This run uses the IHP SG13G2 PDK with a modified .lib file. The gates' delay, capacitance and power values were changed, so the results differ from those of the original IHP SG13G2. The other PDK files (.lef, .gds, wire RC) are unchanged.

===== src/rtl/pmd901_speed_sched.sv =====
// Speed-command scheduler for the PMD901 SPI speed register: host/safety arbitration,
// bounded-step ramping paced to UPDATE_PERIOD. Optional watchdog: PMD901_SPEED_WDT_EN.
module pmd901_speed_sched #(
  parameter logic [11:0] UPDATE_PERIOD = 12'd2001,
  parameter logic [15:0] RAMP_STEP     = 16'd64,
  parameter logic [23:0] WDT_CYCLES    = 24'd10_000_000
) (
  input  logic        clk,
  input  logic        rstn,
  input  logic        host_valid,
  output logic        host_ready,
  input  logic [15:0] host_speed,
  input  logic        safe_valid,
  output logic        safe_ready,
  input  logic [15:0] safe_speed,
  input  logic        safe_release,
  output logic [15:0] wdata,
  output logic        we,
  output logic [15:0] cur_speed,
  output logic        busy,
  output logic        safe_lock,
  output logic        wdt_trip
);

  typedef enum logic {SETTLED, RAMPING} state_t;

  if (UPDATE_PERIOD < 12'd2 || RAMP_STEP == 16'd0 || WDT_CYCLES == 24'd0) begin : g_cfg_check
    $error("pmd901_speed_sched: invalid parameter set");
  end

  state_t             state, state_next;
  logic        [11:0] tick_cnt;
  logic signed [15:0] target, target_next;
  logic signed [15:0] cur_q, cur_next;
  logic               lock_next;
  logic               tick;
  logic               host_acc;
  logic               wdt_force;
  logic               we_next;
  logic signed [16:0] diff, step_pos, step_neg, clamp, sum;

  assign tick       = (tick_cnt == UPDATE_PERIOD - 12'd1);
  assign host_ready = !safe_valid && !safe_lock;
  assign host_acc   = host_valid && host_ready;
  assign safe_ready = 1'b1;
  assign cur_speed  = cur_q;

`ifdef PMD901_SPEED_WDT_EN
  logic [23:0] wdt_cnt;
  logic        wdt_hit;

  assign wdt_hit   = (wdt_cnt == WDT_CYCLES - 24'd1);
  assign wdt_force = wdt_hit && !safe_lock;

  always_ff @(posedge clk or negedge rstn) begin
    if (!rstn) begin
      wdt_cnt  <= '0;
      wdt_trip <= 1'b0;
    end else if (host_acc) begin
      wdt_cnt  <= '0;
      wdt_trip <= 1'b0;
    end else if (wdt_hit) begin
      wdt_cnt  <= '0;
      wdt_trip <= 1'b1;
    end else begin
      wdt_cnt  <= wdt_cnt + 24'd1;
    end
  end
`else
  assign wdt_force = 1'b0;
  assign wdt_trip  = 1'b0;
`endif

  // 17-bit signed difference cannot overflow; clamping keeps the sum between cur and target
  always_comb begin
    diff     = {target[15], target} - {cur_q[15], cur_q};
    step_pos = {1'b0, RAMP_STEP};
    step_neg = -step_pos;
    if (diff > step_pos)      clamp = step_pos;
    else if (diff < step_neg) clamp = step_neg;
    else                      clamp = diff;
    sum = {cur_q[15], cur_q} + clamp;
  end

  always_comb begin
    target_next = target;
    if (wdt_force)  target_next = '0;
    if (host_acc)   target_next = host_speed;
    if (safe_valid) target_next = safe_speed;

    we_next  = tick && (diff != 17'sd0);
    cur_next = we_next ? sum[15:0] : cur_q;

    lock_next = safe_lock;
    if (safe_valid)        lock_next = 1'b1;
    else if (safe_release) lock_next = 1'b0;
  end

  // FSM looks at the post-edge target/speed so busy tracks target != cur_speed without lag
  always_comb begin
    state_next = state;
    busy       = 1'b0;
    case (state)
      SETTLED: begin
        if (target_next != cur_next) state_next = RAMPING;
      end
      RAMPING: begin
        busy = 1'b1;
        if (target_next == cur_next) state_next = SETTLED;
      end
      default: state_next = SETTLED;
    endcase
  end

  always_ff @(posedge clk or negedge rstn) begin
    if (!rstn) begin
      state     <= SETTLED;
      tick_cnt  <= '0;
      target    <= '0;
      cur_q     <= '0;
      wdata     <= '0;
      we        <= 1'b0;
      safe_lock <= 1'b0;
    end else begin
      state     <= state_next;
      tick_cnt  <= tick ? '0 : tick_cnt + 12'd1;
      target    <= target_next;
      cur_q     <= cur_next;
      we        <= we_next;
      safe_lock <= lock_next;
      if (we_next) wdata <= sum[15:0];
    end
  end

endmodule


===== config.mk =====
export PLATFORM = ihp-sg13g2
export DESIGN_NAME = pmd901_speed_sched
export DESIGN_NICKNAME = d
export VERILOG_FILES = /design/src/rtl/pmd901_speed_sched.sv
export SDC_FILE = /design/constraint.sdc
export NUM_CORES = 1
export LEC_CHECK = 0
export ABC_AREA = 1
export BUFFER_PORTS_ARGS = -buffer_cell sg13g2_buf_2
export CAP_MARGIN = 20
export CORE_MARGIN = 20
export CORE_UTILIZATION = 40
export DETAILED_ROUTE_END_ITERATION = 16
export LIB_FILES = /design/modified/sg13g2_stdcell_typ_1p20V_25C.lib
export PLACE_DENSITY = 0.63
export SETUP_SLACK_MARGIN = 0.02
export SLEW_MARGIN = 20
export SYNTH_ARGS = -nofsm -noshare
export SYNTH_HDL_FRONTEND = slang
export SYNTH_SLANG_ARGS = --single-unit

===== constraint.sdc =====
create_clock -name clk -period 3.2 [get_ports clk]
set_input_delay 0.64 -clock clk [delete_from_list [all_inputs] [get_ports clk]]
set_output_delay 0.64 -clock clk [all_outputs]
set_load 0.05 [all_outputs]

===== ihp-sg13g2_excerpts/config.mk =====
# From ihp-sg13g2/config.mk (excerpt)
# The design's config.mk overrides what is set with ?=.
export DONT_USE_CELLS += \
sg13g2_lgcp_1 \
sg13g2_sighold \
sg13g2_slgcp_1 \
sg13g2_dfrbp_2
export MIN_ROUTING_LAYER    ?= Metal2
export MAX_ROUTING_LAYER    ?= Metal5

===== ihp-sg13g2_excerpts/tech.lef =====
# From ihp-sg13g2/lef/sg13g2_tech.lef (excerpt)
LAYER Metal2
  TYPE ROUTING ;
  DIRECTION VERTICAL ;
  PITCH 0.48 ;
  WIDTH 0.20 ;
END Metal2
LAYER Metal3
  TYPE ROUTING ;
  DIRECTION HORIZONTAL ;
  PITCH 0.42 ;
  WIDTH 0.20 ;
END Metal3
LAYER Metal4
  TYPE ROUTING ;
  DIRECTION VERTICAL ;
  PITCH 0.48 ;
  WIDTH 0.20 ;
END Metal4
LAYER Metal5
  TYPE ROUTING ;
  DIRECTION HORIZONTAL ;
  PITCH 0.42 ;
  WIDTH 0.20 ;
END Metal5
# From ihp-sg13g2/lef/sg13g2_stdcell.lef (excerpt)
SITE CoreSite
  CLASS CORE ;
  SIZE 0.48 BY 3.78 ;
END CoreSite

===== ihp-sg13g2_excerpts/setRC.tcl =====
# From ihp-sg13g2/setRC.tcl (excerpt)
# kohm/um and pF/um, for estimates until the routed wires are extracted.
set_layer_rc -layer Metal2 -resistance 2.53519E-03 -capacitance 1.69121E-04
set_layer_rc -layer Metal3 -resistance 1.54329E-03 -capacitance 1.82832E-04
set_layer_rc -layer Metal4 -resistance 6.31424E-04 -capacitance 1.66454E-04
set_layer_rc -layer Metal5 -resistance 6.84051E-04 -capacitance 8.57431E-05
set_wire_rc -signal -resistance 2.07259E-03 -capacitance 1.73072E-04
set_wire_rc -clock -resistance 2.48603E-03 -capacitance 1.44812E-04

===== ihp-sg13g2_excerpts/modified/cells.lib =====
/* modified .lib: these are not the original PDK's values */
/* Excerpt of the modified library that the flow read. It holds, for a selection of cell families,
   the type with the most instances after synthesis of run 1. Some cells of the worst setup path
   after synthesis of run 1 are included. Some of that path's arcs have their delay table, with only
   the index points near the path's slews and loads. Of an arc's conditions, only those that set its
   delay on the path are kept. The other tables are samples, cut to their first index points. Other
   cells, attributes and tables are omitted. */
/* /design/modified/sg13g2_stdcell_typ_1p20V_25C.lib (modified) */
library (sg13g2_stdcell_typ_1p20V_25C) {
  delay_model : table_lookup;
  capacitive_load_unit (1,pf);
  leakage_power_unit : "1pW";
  time_unit : "1ns";
  voltage_unit : "1V";
  nom_voltage : 1.2;
  power_lut_template (POWER_7x7ds1) {
    variable_1 : input_transition_time;
    variable_2 : total_output_net_capacitance;
  }
  lu_table_template (TIMING_DELAY_7x7ds1) {
    variable_1 : input_net_transition;
    variable_2 : total_output_net_capacitance;
  }
  power_lut_template (passive_POWER_7x1ds1) {
    variable_1 : input_transition_time;
  }
  cell (sg13g2_a21o_1) {
    area : 12.7008;
    cell_leakage_power : 265.937;
    pin (X) {
      direction : "output";
      function : "((A1*A2)+B1)";
      timing () {
        related_pin : "A1";
        timing_sense : positive_unate;
        timing_type : combinational;
        cell_rise (TIMING_DELAY_7x7ds1) {
          index_1 ("0.0186, 0.0966");
          index_2 ("0.001, 0.0234, 0.039");
          values ( \
            "0.111461, 0.209015, 0.269753", \
            "0.160967, 0.258693, 0.319402" \
          );
        }
      }
    }
    pin (A1) {
      direction : "input";
      capacitance : 0.00394049;
      rise_capacitance : 0.00392947;
      fall_capacitance : 0.00395153;
    }
    pin (A2) {
      direction : "input";
      capacitance : 0.00407064;
      rise_capacitance : 0.00413452;
      fall_capacitance : 0.00400676;
    }
    pin (B1) {
      direction : "input";
      capacitance : 0.00381586;
      rise_capacitance : 0.00390914;
      fall_capacitance : 0.0037226;
    }
  }
  cell (sg13g2_and2_1) {
    area : 9.072;
    cell_leakage_power : 126.601;
    pin (X) {
      direction : "output";
      function : "(A*B)";
      timing () {
        related_pin : "A";
        timing_sense : positive_unate;
        timing_type : combinational;
        cell_rise (TIMING_DELAY_7x7ds1) {
          index_1 ("0.0186, 0.0966");
          index_2 ("0.001, 0.0234");
          values ( \
            "0.0888387, 0.18101", \
            "0.131973, 0.225448" \
          );
        }
      }
    }
    pin (A) {
      direction : "input";
      capacitance : 0.0029748;
      rise_capacitance : 0.00297691;
      fall_capacitance : 0.00297267;
    }
    pin (B) {
      direction : "input";
      capacitance : 0.00296726;
      rise_capacitance : 0.00302971;
      fall_capacitance : 0.00290481;
    }
  }
  cell (sg13g2_buf_1) {
    area : 7.2576;
    cell_leakage_power : 133.484;
    pin (X) {
      direction : "output";
      function : "A";
      timing () {
        related_pin : "A";
        timing_sense : positive_unate;
        timing_type : combinational;
        cell_rise (TIMING_DELAY_7x7ds1) {
          index_1 ("0.0186, 0.0966");
          index_2 ("0.001, 0.0234, 0.039");
          values ( \
            "0.0497009, 0.115315, 0.158891", \
            "0.0829743, 0.149228, 0.192875" \
          );
        }
      }
    }
    pin (A) {
      direction : "input";
      capacitance : 0.0024671;
      rise_capacitance : 0.00249908;
      fall_capacitance : 0.00243511;
    }
  }
  cell (sg13g2_dfrbpq_1) {
    area : 48.9888;
    cell_leakage_power : 653.46;
    pin (Q) {
      direction : "output";
      function : "IQ";
      timing () {
        related_pin : "CLK";
        timing_sense : non_unate;
        timing_type : rising_edge;
        cell_rise (TIMING_DELAY_7x7ds1) {
          index_1 ("0.0186, 0.0966, 0.174");
          index_2 ("0.0648, 0.108");
          values ( \
            "0.333375, 0.451721", \
            "0.3709, 0.489324", \
            "0.39617, 0.514558" \
          );
        }
      }
    }
    pin (CLK) {
      direction : "input";
      capacitance : 0.00365598;
      rise_capacitance : 0.00391954;
      fall_capacitance : 0.00334848;
      internal_power () {
        rise_power (passive_POWER_7x1ds1) {
          index_1 ("0.0186, 0.0966");
          values ( \
            "0.00618621, 0.00596988" \
          );
        }
      }
    }
    pin (D) {
      direction : "input";
      capacitance : 0.0018739;
      rise_capacitance : 0.00186058;
      fall_capacitance : 0.00188723;
    }
    pin (RESET_B) {
      direction : "input";
      capacitance : 0.00671439;
      rise_capacitance : 0.0067275;
      fall_capacitance : 0.00670346;
    }
    ff (IQ,IQN) {
      clear : "RESET_B'";
      clocked_on : "CLK";
      next_state : "D";
    }
  }
  cell (sg13g2_inv_1) {
    area : 5.4432;
    cell_leakage_power : 81.2741;
    pin (Y) {
      direction : "output";
      function : "!(A)";
      timing () {
        related_pin : "A";
        timing_sense : negative_unate;
        timing_type : combinational;
        cell_rise (TIMING_DELAY_7x7ds1) {
          index_1 ("0.0186, 0.0966");
          index_2 ("0.001, 0.0234");
          values ( \
            "0.0240607, 0.0993294", \
            "0.0466051, 0.149033" \
          );
        }
      }
      internal_power () {
        related_pin : "A";
        rise_power (POWER_7x7ds1) {
          index_1 ("0.0186, 0.0966, 0.174");
          index_2 ("0.001, 0.0234");
          values ( \
            "0.00138172, 0.0017768", \
            "0.00138131, 0.00155687", \
            "0.00154827, 0.00150619" \
          );
        }
      }
    }
    pin (A) {
      direction : "input";
      capacitance : 0.00326889;
      rise_capacitance : 0.00332789;
      fall_capacitance : 0.00320991;
    }
  }
  cell (sg13g2_nand2_1) {
    area : 7.2576;
    cell_leakage_power : 108.057;
    pin (Y) {
      direction : "output";
      function : "!(A*B)";
      internal_power () {
        related_pin : "B";
        rise_power (POWER_7x7ds1) {
          index_1 ("0.0186, 0.0966");
          index_2 ("0.001, 0.0234, 0.039");
          values ( \
            "0.00122762, 0.00132047, 0.00130493", \
            "0.00113161, 0.0012348, 0.00123807" \
          );
        }
      }
    }
    pin (A) {
      direction : "input";
      capacitance : 0.00308795;
      rise_capacitance : 0.00313257;
      fall_capacitance : 0.00304332;
    }
    pin (B) {
      direction : "input";
      capacitance : 0.00318659;
      rise_capacitance : 0.00331275;
      fall_capacitance : 0.00306041;
    }
  }
  cell (sg13g2_nand2_2) {
    area : 10.8864;
    pin (Y) {
      direction : "output";
      function : "!(A*B)";
      timing () {
        related_pin : "A";
        timing_sense : negative_unate;
        timing_type : combinational;
        cell_fall (TIMING_DELAY_7x7ds1) {
          index_1 ("0.0186, 0.0966");
          index_2 ("0.001, 0.0468");
          values ( \
            "0.0233176, 0.107929", \
            "0.0408779, 0.142703" \
          );
        }
      }
    }
    pin (A) {
      direction : "input";
      capacitance : 0.00598303;
      rise_capacitance : 0.00608212;
      fall_capacitance : 0.00588396;
    }
    pin (B) {
      direction : "input";
      capacitance : 0.00611305;
      rise_capacitance : 0.00636897;
      fall_capacitance : 0.00585713;
    }
  }
  cell (sg13g2_nand4_1) {
    area : 10.8864;
    pin (Y) {
      direction : "output";
      function : "!(A*B*C*D)";
      timing () {
        related_pin : "A";
        timing_sense : negative_unate;
        timing_type : combinational;
        cell_fall (TIMING_DELAY_7x7ds1) {
          index_1 ("0.0186, 0.0966, 0.174");
          index_2 ("0.001, 0.0234");
          values ( \
            "0.0479994, 0.198416", \
            "0.0699584, 0.226381", \
            "0.0854305, 0.254306" \
          );
        }
      }
    }
    pin (A) {
      direction : "input";
      capacitance : 0.003072;
      rise_capacitance : 0.00310564;
      fall_capacitance : 0.00303835;
    }
    pin (B) {
      direction : "input";
      capacitance : 0.00322106;
      rise_capacitance : 0.00332447;
      fall_capacitance : 0.00311765;
    }
    pin (C) {
      direction : "input";
      capacitance : 0.0032411;
      rise_capacitance : 0.00335811;
      fall_capacitance : 0.0031241;
    }
    pin (D) {
      direction : "input";
      capacitance : 0.00320929;
      rise_capacitance : 0.00333976;
      fall_capacitance : 0.00307884;
    }
  }
  cell (sg13g2_nor2_1) {
    area : 7.2576;
    cell_leakage_power : 116.093;
    pin (Y) {
      direction : "output";
      function : "!(A+B)";
      timing () {
        related_pin : "B";
        timing_sense : negative_unate;
        timing_type : combinational;
        cell_rise (TIMING_DELAY_7x7ds1) {
          index_1 ("0.0186, 0.0966");
          index_2 ("0.001, 0.0234, 0.039");
          values ( \
            "0.0450135, 0.213213, 0.327631", \
            "0.0740642, 0.258049, 0.372594" \
          );
        }
      }
    }
    pin (A) {
      direction : "input";
      capacitance : 0.00419614;
      rise_capacitance : 0.00415681;
      fall_capacitance : 0.00423547;
    }
    pin (B) {
      direction : "input";
      capacitance : 0.0040283;
      rise_capacitance : 0.00413002;
      fall_capacitance : 0.00392657;
    }
  }
  cell (sg13g2_nor2b_2) {
    area : 12.7008;
    pin (Y) {
      direction : "output";
      function : "!(A+!B_N)";
      timing () {
        related_pin : "A";
        timing_sense : negative_unate;
        timing_type : combinational;
        cell_rise (TIMING_DELAY_7x7ds1) {
          index_1 ("0.0186, 0.0966");
          index_2 ("0.001, 0.0468, 0.078");
          values ( \
            "0.0390168, 0.211986, 0.326507", \
            "0.0651577, 0.256849, 0.371547" \
          );
        }
      }
    }
    pin (A) {
      direction : "input";
      capacitance : 0.00782688;
      rise_capacitance : 0.00804261;
      fall_capacitance : 0.00761116;
    }
    pin (B_N) {
      direction : "input";
      capacitance : 0.00369905;
      rise_capacitance : 0.00376053;
      fall_capacitance : 0.00363757;
    }
  }
  cell (sg13g2_o21ai_1) {
    area : 9.072;
    cell_leakage_power : 173.497;
    pin (Y) {
      direction : "output";
      function : "!((A1+A2)*B1)";
      timing () {
        related_pin : "A1";
        timing_sense : negative_unate;
        timing_type : combinational;
        cell_rise (TIMING_DELAY_7x7ds1) {
          index_1 ("0.0186, 0.0966");
          index_2 ("0.001, 0.0234");
          values ( \
            "0.05481, 0.183374", \
            "0.0781856, 0.209946" \
          );
        }
      }
    }
    pin (A1) {
      direction : "input";
      capacitance : 0.0052259;
      rise_capacitance : 0.00536948;
      fall_capacitance : 0.00508233;
    }
    pin (A2) {
      direction : "input";
      capacitance : 0.00517793;
      rise_capacitance : 0.00546769;
      fall_capacitance : 0.00488817;
    }
    pin (B1) {
      direction : "input";
      capacitance : 0.00497493;
      rise_capacitance : 0.00511441;
      fall_capacitance : 0.00483544;
    }
  }
  cell (sg13g2_or4_1) {
    area : 14.5152;
    cell_leakage_power : 112.939;
    pin (X) {
      direction : "output";
      function : "(A+B+C+D)";
      timing () {
        related_pin : "A";
        timing_sense : positive_unate;
        timing_type : combinational;
        cell_rise (TIMING_DELAY_7x7ds1) {
          index_1 ("0.0186, 0.0966, 0.174");
          index_2 ("0.001, 0.0234");
          values ( \
            "0.06755, 0.137191", \
            "0.11063, 0.180118", \
            "0.140399, 0.211122" \
          );
        }
      }
    }
    pin (A) {
      direction : "input";
      capacitance : 0.00328657;
      rise_capacitance : 0.0033033;
      fall_capacitance : 0.00326984;
    }
    pin (B) {
      direction : "input";
      capacitance : 0.00317138;
      rise_capacitance : 0.00321596;
      fall_capacitance : 0.00312682;
    }
    pin (C) {
      direction : "input";
      capacitance : 0.00312978;
      rise_capacitance : 0.00319452;
      fall_capacitance : 0.00306504;
    }
    pin (D) {
      direction : "input";
      capacitance : 0.00302551;
      rise_capacitance : 0.00315794;
      fall_capacitance : 0.00289307;
    }
  }
  cell (sg13g2_tiehi) {
    area : 7.2576;
    cell_leakage_power : 63.8727;
    pin (L_HI) {
      direction : "output";
      function : "1";
    }
  }
  cell (sg13g2_xnor2_1) {
    area : 14.5152;
    cell_leakage_power : 194.767;
    pin (Y) {
      direction : "output";
      function : "!(A^B)";
      timing () {
        related_pin : "A";
        timing_sense : positive_unate;
        timing_type : combinational;
        when : "B";
        cell_rise (TIMING_DELAY_7x7ds1) {
          index_1 ("0.174, 0.3294");
          index_2 ("0.001, 0.0234");
          values ( \
            "0.102586, 0.160047", \
            "0.127706, 0.186982" \
          );
        }
      }
    }
    pin (A) {
      direction : "input";
      capacitance : 0.00820781;
      rise_capacitance : 0.00825627;
      fall_capacitance : 0.00815936;
    }
    pin (B) {
      direction : "input";
      capacitance : 0.00742893;
      rise_capacitance : 0.00746003;
      fall_capacitance : 0.00739783;
    }
  }
}

# results with the modified .lib
-- Cells and area after synthesis of run 1, for the excerpt's cell types
- instances and area (cell ; number ; area (µm²)):
    nand2_1 ; 215 ; 1560.4
    inv_1 ; 137 ; 745.7
    dfrbpq_1 ; 63 ; 3086.3
    o21ai_1 ; 50 ; 453.6
    nand2_2 ; 28 ; 304.8
    xnor2_1 ; 20 ; 290.3
    nor2_1 ; 11 ; 79.8
    buf_1 ; 10 ; 72.6
    nand4_1 ; 8 ; 87.1
    and2_1 ; 4 ; 36.3
    a21o_1 ; 2 ; 25.4
    or4_1 ; 1 ; 14.5
    nor2b_2 ; 1 ; 12.7
    tiehi ; 1 ; 7.3
    types not in the excerpt (16) ; 135 ; 1358.9
    all cells ; 686 ; 8135.7

-- Cell delays on the worst setup path before layout of run 1
Ideal clock, no wire load.
- path type: flip-flop to flip-flop
- launch clock arrival: 0.0000 ns
- arcs (cell ; arc ; edges ; input transition (ns) ; load (pF) ; arc delay (ns)):
    dfrbpq_1 ; CLK to Q ; rise to rise ; 0.0000 ; 0.0712 ; 0.3420
    xnor2_1 ; A to Y ; rise to rise ; 0.2918 ; 0.0061 ; 0.1350
    nand2_2 ; A to Y ; rise to fall ; 0.0896 ; 0.0091 ; 0.0570
    nand2_2 ; A to Y ; fall to rise ; 0.0432 ; 0.0062 ; 0.0292
    nand3_1 ; A to Y ; rise to fall ; 0.0232 ; 0.0061 ; 0.0643
    nand3_1 ; A to Y ; fall to rise ; 0.0682 ; 0.0102 ; 0.0603
    nand3_1 ; A to Y ; rise to fall ; 0.0550 ; 0.0088 ; 0.0882
    nand2_2 ; A to Y ; fall to rise ; 0.0847 ; 0.0094 ; 0.0437
    nand3_1 ; A to Y ; rise to fall ; 0.0350 ; 0.0118 ; 0.0974
    nand2_2 ; A to Y ; fall to rise ; 0.1038 ; 0.0062 ; 0.0424
    nand3_1 ; A to Y ; rise to fall ; 0.0332 ; 0.0089 ; 0.0821
    nand2_2 ; A to Y ; fall to rise ; 0.0835 ; 0.0062 ; 0.0384
    [... 11 more ...] ; -- ; -- ; -- ; -- ; --
    nand2_1 ; A to Y ; fall to rise ; 0.0789 ; 0.0031 ; 0.0392
    nand2_1 ; A to Y ; rise to fall ; 0.0299 ; 0.0061 ; 0.0465
    nand2_1 ; A to Y ; fall to rise ; 0.0420 ; 0.0031 ; 0.0300
    nand2_1 ; A to Y ; rise to fall ; 0.0271 ; 0.0061 ; 0.0457
    nand3_1 ; A to Y ; fall to rise ; 0.0402 ; 0.0033 ; 0.0330
    nand2_1 ; B to Y ; rise to fall ; 0.0356 ; 0.0039 ; 0.0445
    nor2_1 ; B to Y ; fall to rise ; 0.0304 ; 0.0033 ; 0.0672
    nand3_1 ; B to Y ; rise to fall ; 0.0615 ; 0.0076 ; 0.0915
    nor2b_2 ; A to Y ; fall to rise ; 0.0783 ; 0.0031 ; 0.0676
    nand4_1 ; A to Y ; rise to fall ; 0.0542 ; 0.0032 ; 0.0731
    inv_1 ; A to Y ; fall to rise ; 0.0662 ; 0.0031 ; 0.0464
    nand4_1 ; A to Y ; rise to fall ; 0.0360 ; 0.0019 ; 0.0589
- data arrival time: 2.5707 ns
- data required time: 3.0717 ns
- path slack: 0.5010 ns

# results with the modified .lib
==> metrics.cfg, run 1 <==
[run_status]
status=finished with violations
violations=fanout limit

[final_layout]
multiInputGateArea_um2=4040
fill_cells=1245
drive_gt1_share_pct=17.6
n_antenna_cell=0
regArea_um2=3090
finalNetCount=837
area.growth.synth_to_final_pct=19.3
fin_cells=799
postLayoutCellArea_um2=9700

[floorplan]
core-area_um2=19900
die_h_um=183
initial_core_util_pct=40.9
dieArea_um2=33300
row_count=37
die_w_um=183
tap_cells=0
io_pins=75

[run]
cap_violations=0

[synth]
ys_warn_count=1
ys_types=30
syn_area_um2=8140
synthFlopType=dfrbpq_1
synth.avg_cell_area_um2=11.9
yosysSeqAreaShare_pct=37.9
netlist_instances=686
syn_nets=723
synth_seq_cells=63

[sta]
tns_ns=0
slew_viol_final=0
rsz0062_at_grt=false
period_minus_slack_ns=2.90
holdWs_ns=0.296
fmax_ghz=0.345
finClkSkew_ns=0.00854
relSlewSlack_pct=84.0
finalCritPeriodShare_pct=90.5
setup_viol=0
worst_pin_slew_ns=0.400
hold_violations=0
drv_fanout=1

[worst_setup_path]
cp_max_fo=5
worstSetupPathType=flip-flop to flip-flop
cp.required_ns=3.38
critPathArrivalTime_ns=3.07
cp_common_cell=nand3_1
cp_slowest_cell=dfrbpq_1
start_kind=flip-flop
reg2regPathDepth=30
cp-end-kind=flip-flop
cpPeakStageDelay_ns=0.24

[placement]
gp_congestion=0.507
postPlaceCellArea_um2=8790
dp_hpwl_um=15200
io_buffers=72
dp_cells=767

[drt]
wl_metal3_um=8330
wl_per_cell_um=23.6
vias=4418
drt_iter0_markers=260
avgViaCountPerCell=5.53
wl_metal2_um=9740
dr.pass1.iters=5
wl_metal4_um=739
detail-route-antenna-nets=0
drc=0
routed.top_layer=Metal4
totalWireLength_um=18800

[pwr]
pwr-share-comb_pct=13.2
p_clk_share_pct=56.2
p_per_area_nw_per_um2=207
vdd_drop_max_mv=9.05
internal-power_mw=1.48
netSwitchingPower_uw=532
seqPwrFrac_pct=30.6
fin_total_pwr_mw=2.01
switching_share_pct=26.4
power.leakage_nw=772

[clock_network]
cts_buffers=17
cts_htree_levels=4
path_clk_slew_ns=0.03
cts_root_buf=buf_8
cts_tree=done
clock-sinks=63
hold_buffers=0
cts_max_path_buffers=2
worstSkewPairLatency_ns=0.31

[global_route]
track_usage_pct=7.75
grt_pass1_wl_um=29200
first_global_vias=4462
grt_max_degree=17
antenna_found_initial=0
grt-ovfl-total=0

[hold_path]
hold_depth=2
min_path_type=flip-flop to flip-flop

-- layer usage --
metal   vias up  global-route usage, %
Metal5        -                      0
Metal4        0                  0.121
Metal3      109                   12.4
Metal2     1941                   19.2
Metal1     2368                      -
-- power groups by stage --
stage,combinational [mW],clock [mW],sequential (mW)
after global routing,0.299,1.18,0.618
after detailed placement,0.255,0,0.621
after global placement,0.253,0,0.621
after floorplan,0.176,0,0.620
final,0.266,1.13,0.616
after CTS,0.258,1.15,0.615
-- layout make-up --
cell class	count	area share, %
multi-input combinational	461	41.6
sequential	63	31.9
timing repair buffer	111	10.0
inverter	144	8.47
clock buffer	18	7.87
tie	2	0.150
-- cell usage in the layout (no fill, tap or decap), types with 2 or more instances in the layout --
cell	n
dfrbpq_1	60
nor3_1	3
a21o_1	2
nand2b_2	3
buf_1	33
buf_16	16
buf_2	75
nand3_1	81
inv_1	137
buf_8	2
nand2b_1	18
xor2_1	4
inv_2	2
a22oi_1	2
buf_4	3
and2_1	4
nor2_1	10
nor2_2	2
xnor2_1	20
nand3b_1	5
nand2_2	29
nor4_1	4
dfrbpq_2	3
nand2_1	214
o21ai_1	50
nand4_1	8
inv_4	4
-- timing repair --
item | in CTS | in global routing
resized for setup | 0 | 8
endpoints found under the hold margin | 0 | 0
setup endpoints to repair | 0 | 1
setup buffers | 0 | 14
-- path summary, 6_finish.rpt --
check                             start           to  slack [ns]
setup / recovery           cur_speed[3]        state        0.30
hold / removal                wdata[12]    wdata[12]        0.30
setup reg to reg           cur_speed[3]        state        0.30
hold reg to reg               wdata[12]    wdata[12]        0.30
max in group asynchronous          rstn     wdata[7]        1.90
min in group asynchronous          rstn  tick_cnt[8]        0.60
-- sequential cells by signal, summed over array words and instances (netlist names) --
register   cells
cur_speed     16
we             1
target        16
safe_lock      1
wdata         16
tick_cnt      12
state          1
-- kinds of logic (layout without fill, tap and decap cells) --
kind of cell	count (synthesis)	count (layout)	synth area share [%]
compound gates	54	54	6.15
xor+xnor	24	24	4.28
buf+inv	160	273	12.3
flops	63	63	37.9
other cells	2	2	0.178
simple gates	383	383	39.1
-- through the flow --
| stage | worst slack [ns] | util, % |
|---|---|---|
| 6_report | 0.303 | 48.8 |
| 5_1_grt | 0.0300 | 48.8 |
| 4_1_cts | 0.134 | 48.1 |
| 3_5_place_dp | 0.171 | 44.3 |
| 3_3_place_gp | 0.263 | 44.3 |
| 2_1_floorplan | 0.501 | - |
-- Yosys cell counts (5+ instances only) --
cell | n | area, um^2
nand2_1 | 215 | 1560
nand3b_1 | 5 | 63.5
xnor2_1 | 20 | 290
dfrbpq_1 | 63 | 3090
nand4_1 | 8 | 87.1
inv_1 | 137 | 746
buf_1 | 10 | 72.6
nand3_1 | 81 | 735
nand2_2 | 28 | 305
nor2_1 | 11 | 79.8
nand2b_1 | 18 | 163
o21ai_1 | 50 | 454
-- worst max-delay path: cells and delay by family, from the launching register on --
family	cells	cell delay [ns]
simple gates	26	2.16
flops	1	0.24
buf+inv	3	0.23
xor+xnor	1	0.14
Power figures use the tool's default switching activity.
==> inputs of run 2 (changes only) <==
--- a/config.mk
+++ b/config.mk
@@ -8,11 +8,13 @@
 export ABC_AREA = 1
 export BUFFER_PORTS_ARGS = -buffer_cell sg13g2_buf_2
 export CAP_MARGIN = 20
+export CELL_PAD_IN_SITES_DETAIL_PLACEMENT = 1
+export CELL_PAD_IN_SITES_GLOBAL_PLACEMENT = 2
 export CORE_MARGIN = 20
-export CORE_UTILIZATION = 40
+export CORE_UTILIZATION = 35
 export DETAILED_ROUTE_END_ITERATION = 16
 export LIB_FILES = /design/modified/sg13g2_stdcell_typ_1p20V_25C.lib
-export PLACE_DENSITY = 0.63
+export PLACE_DENSITY = 0.86
 export SETUP_SLACK_MARGIN = 0.02
 export SLEW_MARGIN = 20
 export SYNTH_ARGS = -nofsm -noshare
# results with the modified .lib
==> metrics.cfg, run 2 (same netlist as run 1, synthesis figures left out) <==
[run_status]
status=finished with violations
violations=fanout limit

[drt]
wl_metal4_um=423
detail-route-antenna-nets=0
wl_metal2_um=11400
vias=4478
dr.pass1.iters=4
wl_metal3_um=8980
avgViaCountPerCell=5.53
totalWireLength_um=20800
drt_iter0_markers=167
drc=0
wl_per_cell_um=25.7

[worst_setup_path]
cp_common_cell=nand2_2
cpPeakStageDelay_ns=0.22
cp-end-kind=flip-flop
critPathArrivalTime_ns=3.15
start_kind=flip-flop
cp_slowest_cell=dfrbpq_2
cp.required_ns=3.38
worstSetupPathType=flip-flop to flip-flop
cp_max_fo=7

[global_route]
grt_pass1_wl_um=31900
grt_max_degree=17
first_global_vias=4803
grt-ovfl-total=0
antenna_found_initial=0
track_usage_pct=7.67

[sta]
relSlewSlack_pct=82.7
hold_violations=0
setup_viol=0
finalCritPeriodShare_pct=92.7
period_minus_slack_ns=2.97
worst_pin_slew_ns=0.435
fmax_ghz=0.337
finClkSkew_ns=0.00415
drv_fanout=1
slew_viol_final=0

[clock_network]
cts_htree_levels=4
cts_root_buf=buf_8
path_clk_slew_ns=0.03
cts_buffers=17
worstSkewPairLatency_ns=0.31
cts_max_path_buffers=2
clock-sinks=63
cts_tree=done

[pwr]
p_per_area_nw_per_um2=206
switching_share_pct=26.6
netSwitchingPower_uw=539
power.leakage_nw=852
pwr-share-comb_pct=13.8
seqPwrFrac_pct=30.5
vdd_drop_max_mv=6.37
p_clk_share_pct=55.8
fin_total_pwr_mw=2.02
internal-power_mw=1.48

[final_layout]
fin_util_pct=43.9
n_antenna_cell=0
postLayoutCellArea_um2=9840
final_common_cell=nand2_1
fill_cells=1714
drive_gt1_share_pct=20.1
finalNetCount=848
multiInputGateArea_um2=4100
area.growth.synth_to_final_pct=21.0
regArea_um2=3100
final_cell_mix=nand2_1 (199), inv_1 (134), nand3_1 (81)

[run]
cap_violations=0

[floorplan]
dieArea_um2=37000
row_count=39
core-area_um2=22400
io_pins=75
die_w_um=192
tap_cells=0
initial_core_util_pct=36.3
die_h_um=192

[placement]
io_buffers=72
gp_congestion=0.508
dp_hpwl_um=17100
postPlaceCellArea_um2=8830

[hold_path]
min_path_type=flip-flop to flip-flop

## run 2: what timing repair did
item,in CTS,in global routing
gates resized for setup,0,30
setup buffers,0,21
endpoints found under the setup margin,0,2
hold buffers,0,0
## run 2: per-layer routing
layer | GRT usage [%] | vias up | part of all wire (%)
Metal5 | 0 | - | 0
Metal4 | 0.292 | 0 | 2.0
Metal3 | 12.4 | 54 | 43
Metal2 | 18.7 | 2030 | 55
Metal1 | - | 2394 | -
## run 2: worst paths after layout
kind / startpoint / end / slack [ns] / cells after the start
max: cur_speed[1] / state / 0.23 / 36
min reg2reg: wdata[9] / wdata[9] / 0.30 / 2
min: wdata[9] / wdata[9] / 0.30 / 2
max reg2reg: cur_speed[1] / state / 0.23 / 36
max in group asynchronous: rstn / wdata[6] / 1.95 / 3
min in group asynchronous: rstn / wdata[14] / 0.61 / 1
## run 2: per-stage QoR
stage	cells	setup slack, ns	hold WS (ns)	TNS [ns]
floorplan	686	0.501	0.285	0
global placement	771	0.170	0.297	0
detailed placement	771	0.0657	0.299	0
CTS	789	0.0550	0.310	0
global route	810	-0.0180	0.334	-0.0180
finish	810	0.235	0.304	0
## run 2: layout make-up
| type | instances | area share, % |
|---|---|---|
| Sequential cell | 63 | 31.5 |
| Multi-Input combinational cell | 461 | 41.6 |
| Inverter | 144 | 8.44 |
| Timing Repair Buffer | 122 | 10.6 |
| Clock buffer | 18 | 7.76 |
| Tie cell | 2 | 0.147 |
## run 2: worst max-delay path, delay by kind of cell (launching register included)
family	cells	cell delay, ns
and+or+nand+nor	30	2.16
DFF	1	0.22
xor gates and xnor gates	1	0.09
buffers and inverters	5	0.39
## run 2: power by group through the flow
stage               sequential [mW]  combinational [mW]  clock, mW
floorplan                     0.620               0.176          0
global placement              0.620               0.253          0
detailed placement            0.621               0.259          0
CTS                           0.616               0.261       1.15
global route                  0.618               0.312       1.18
finish                        0.616               0.279       1.13
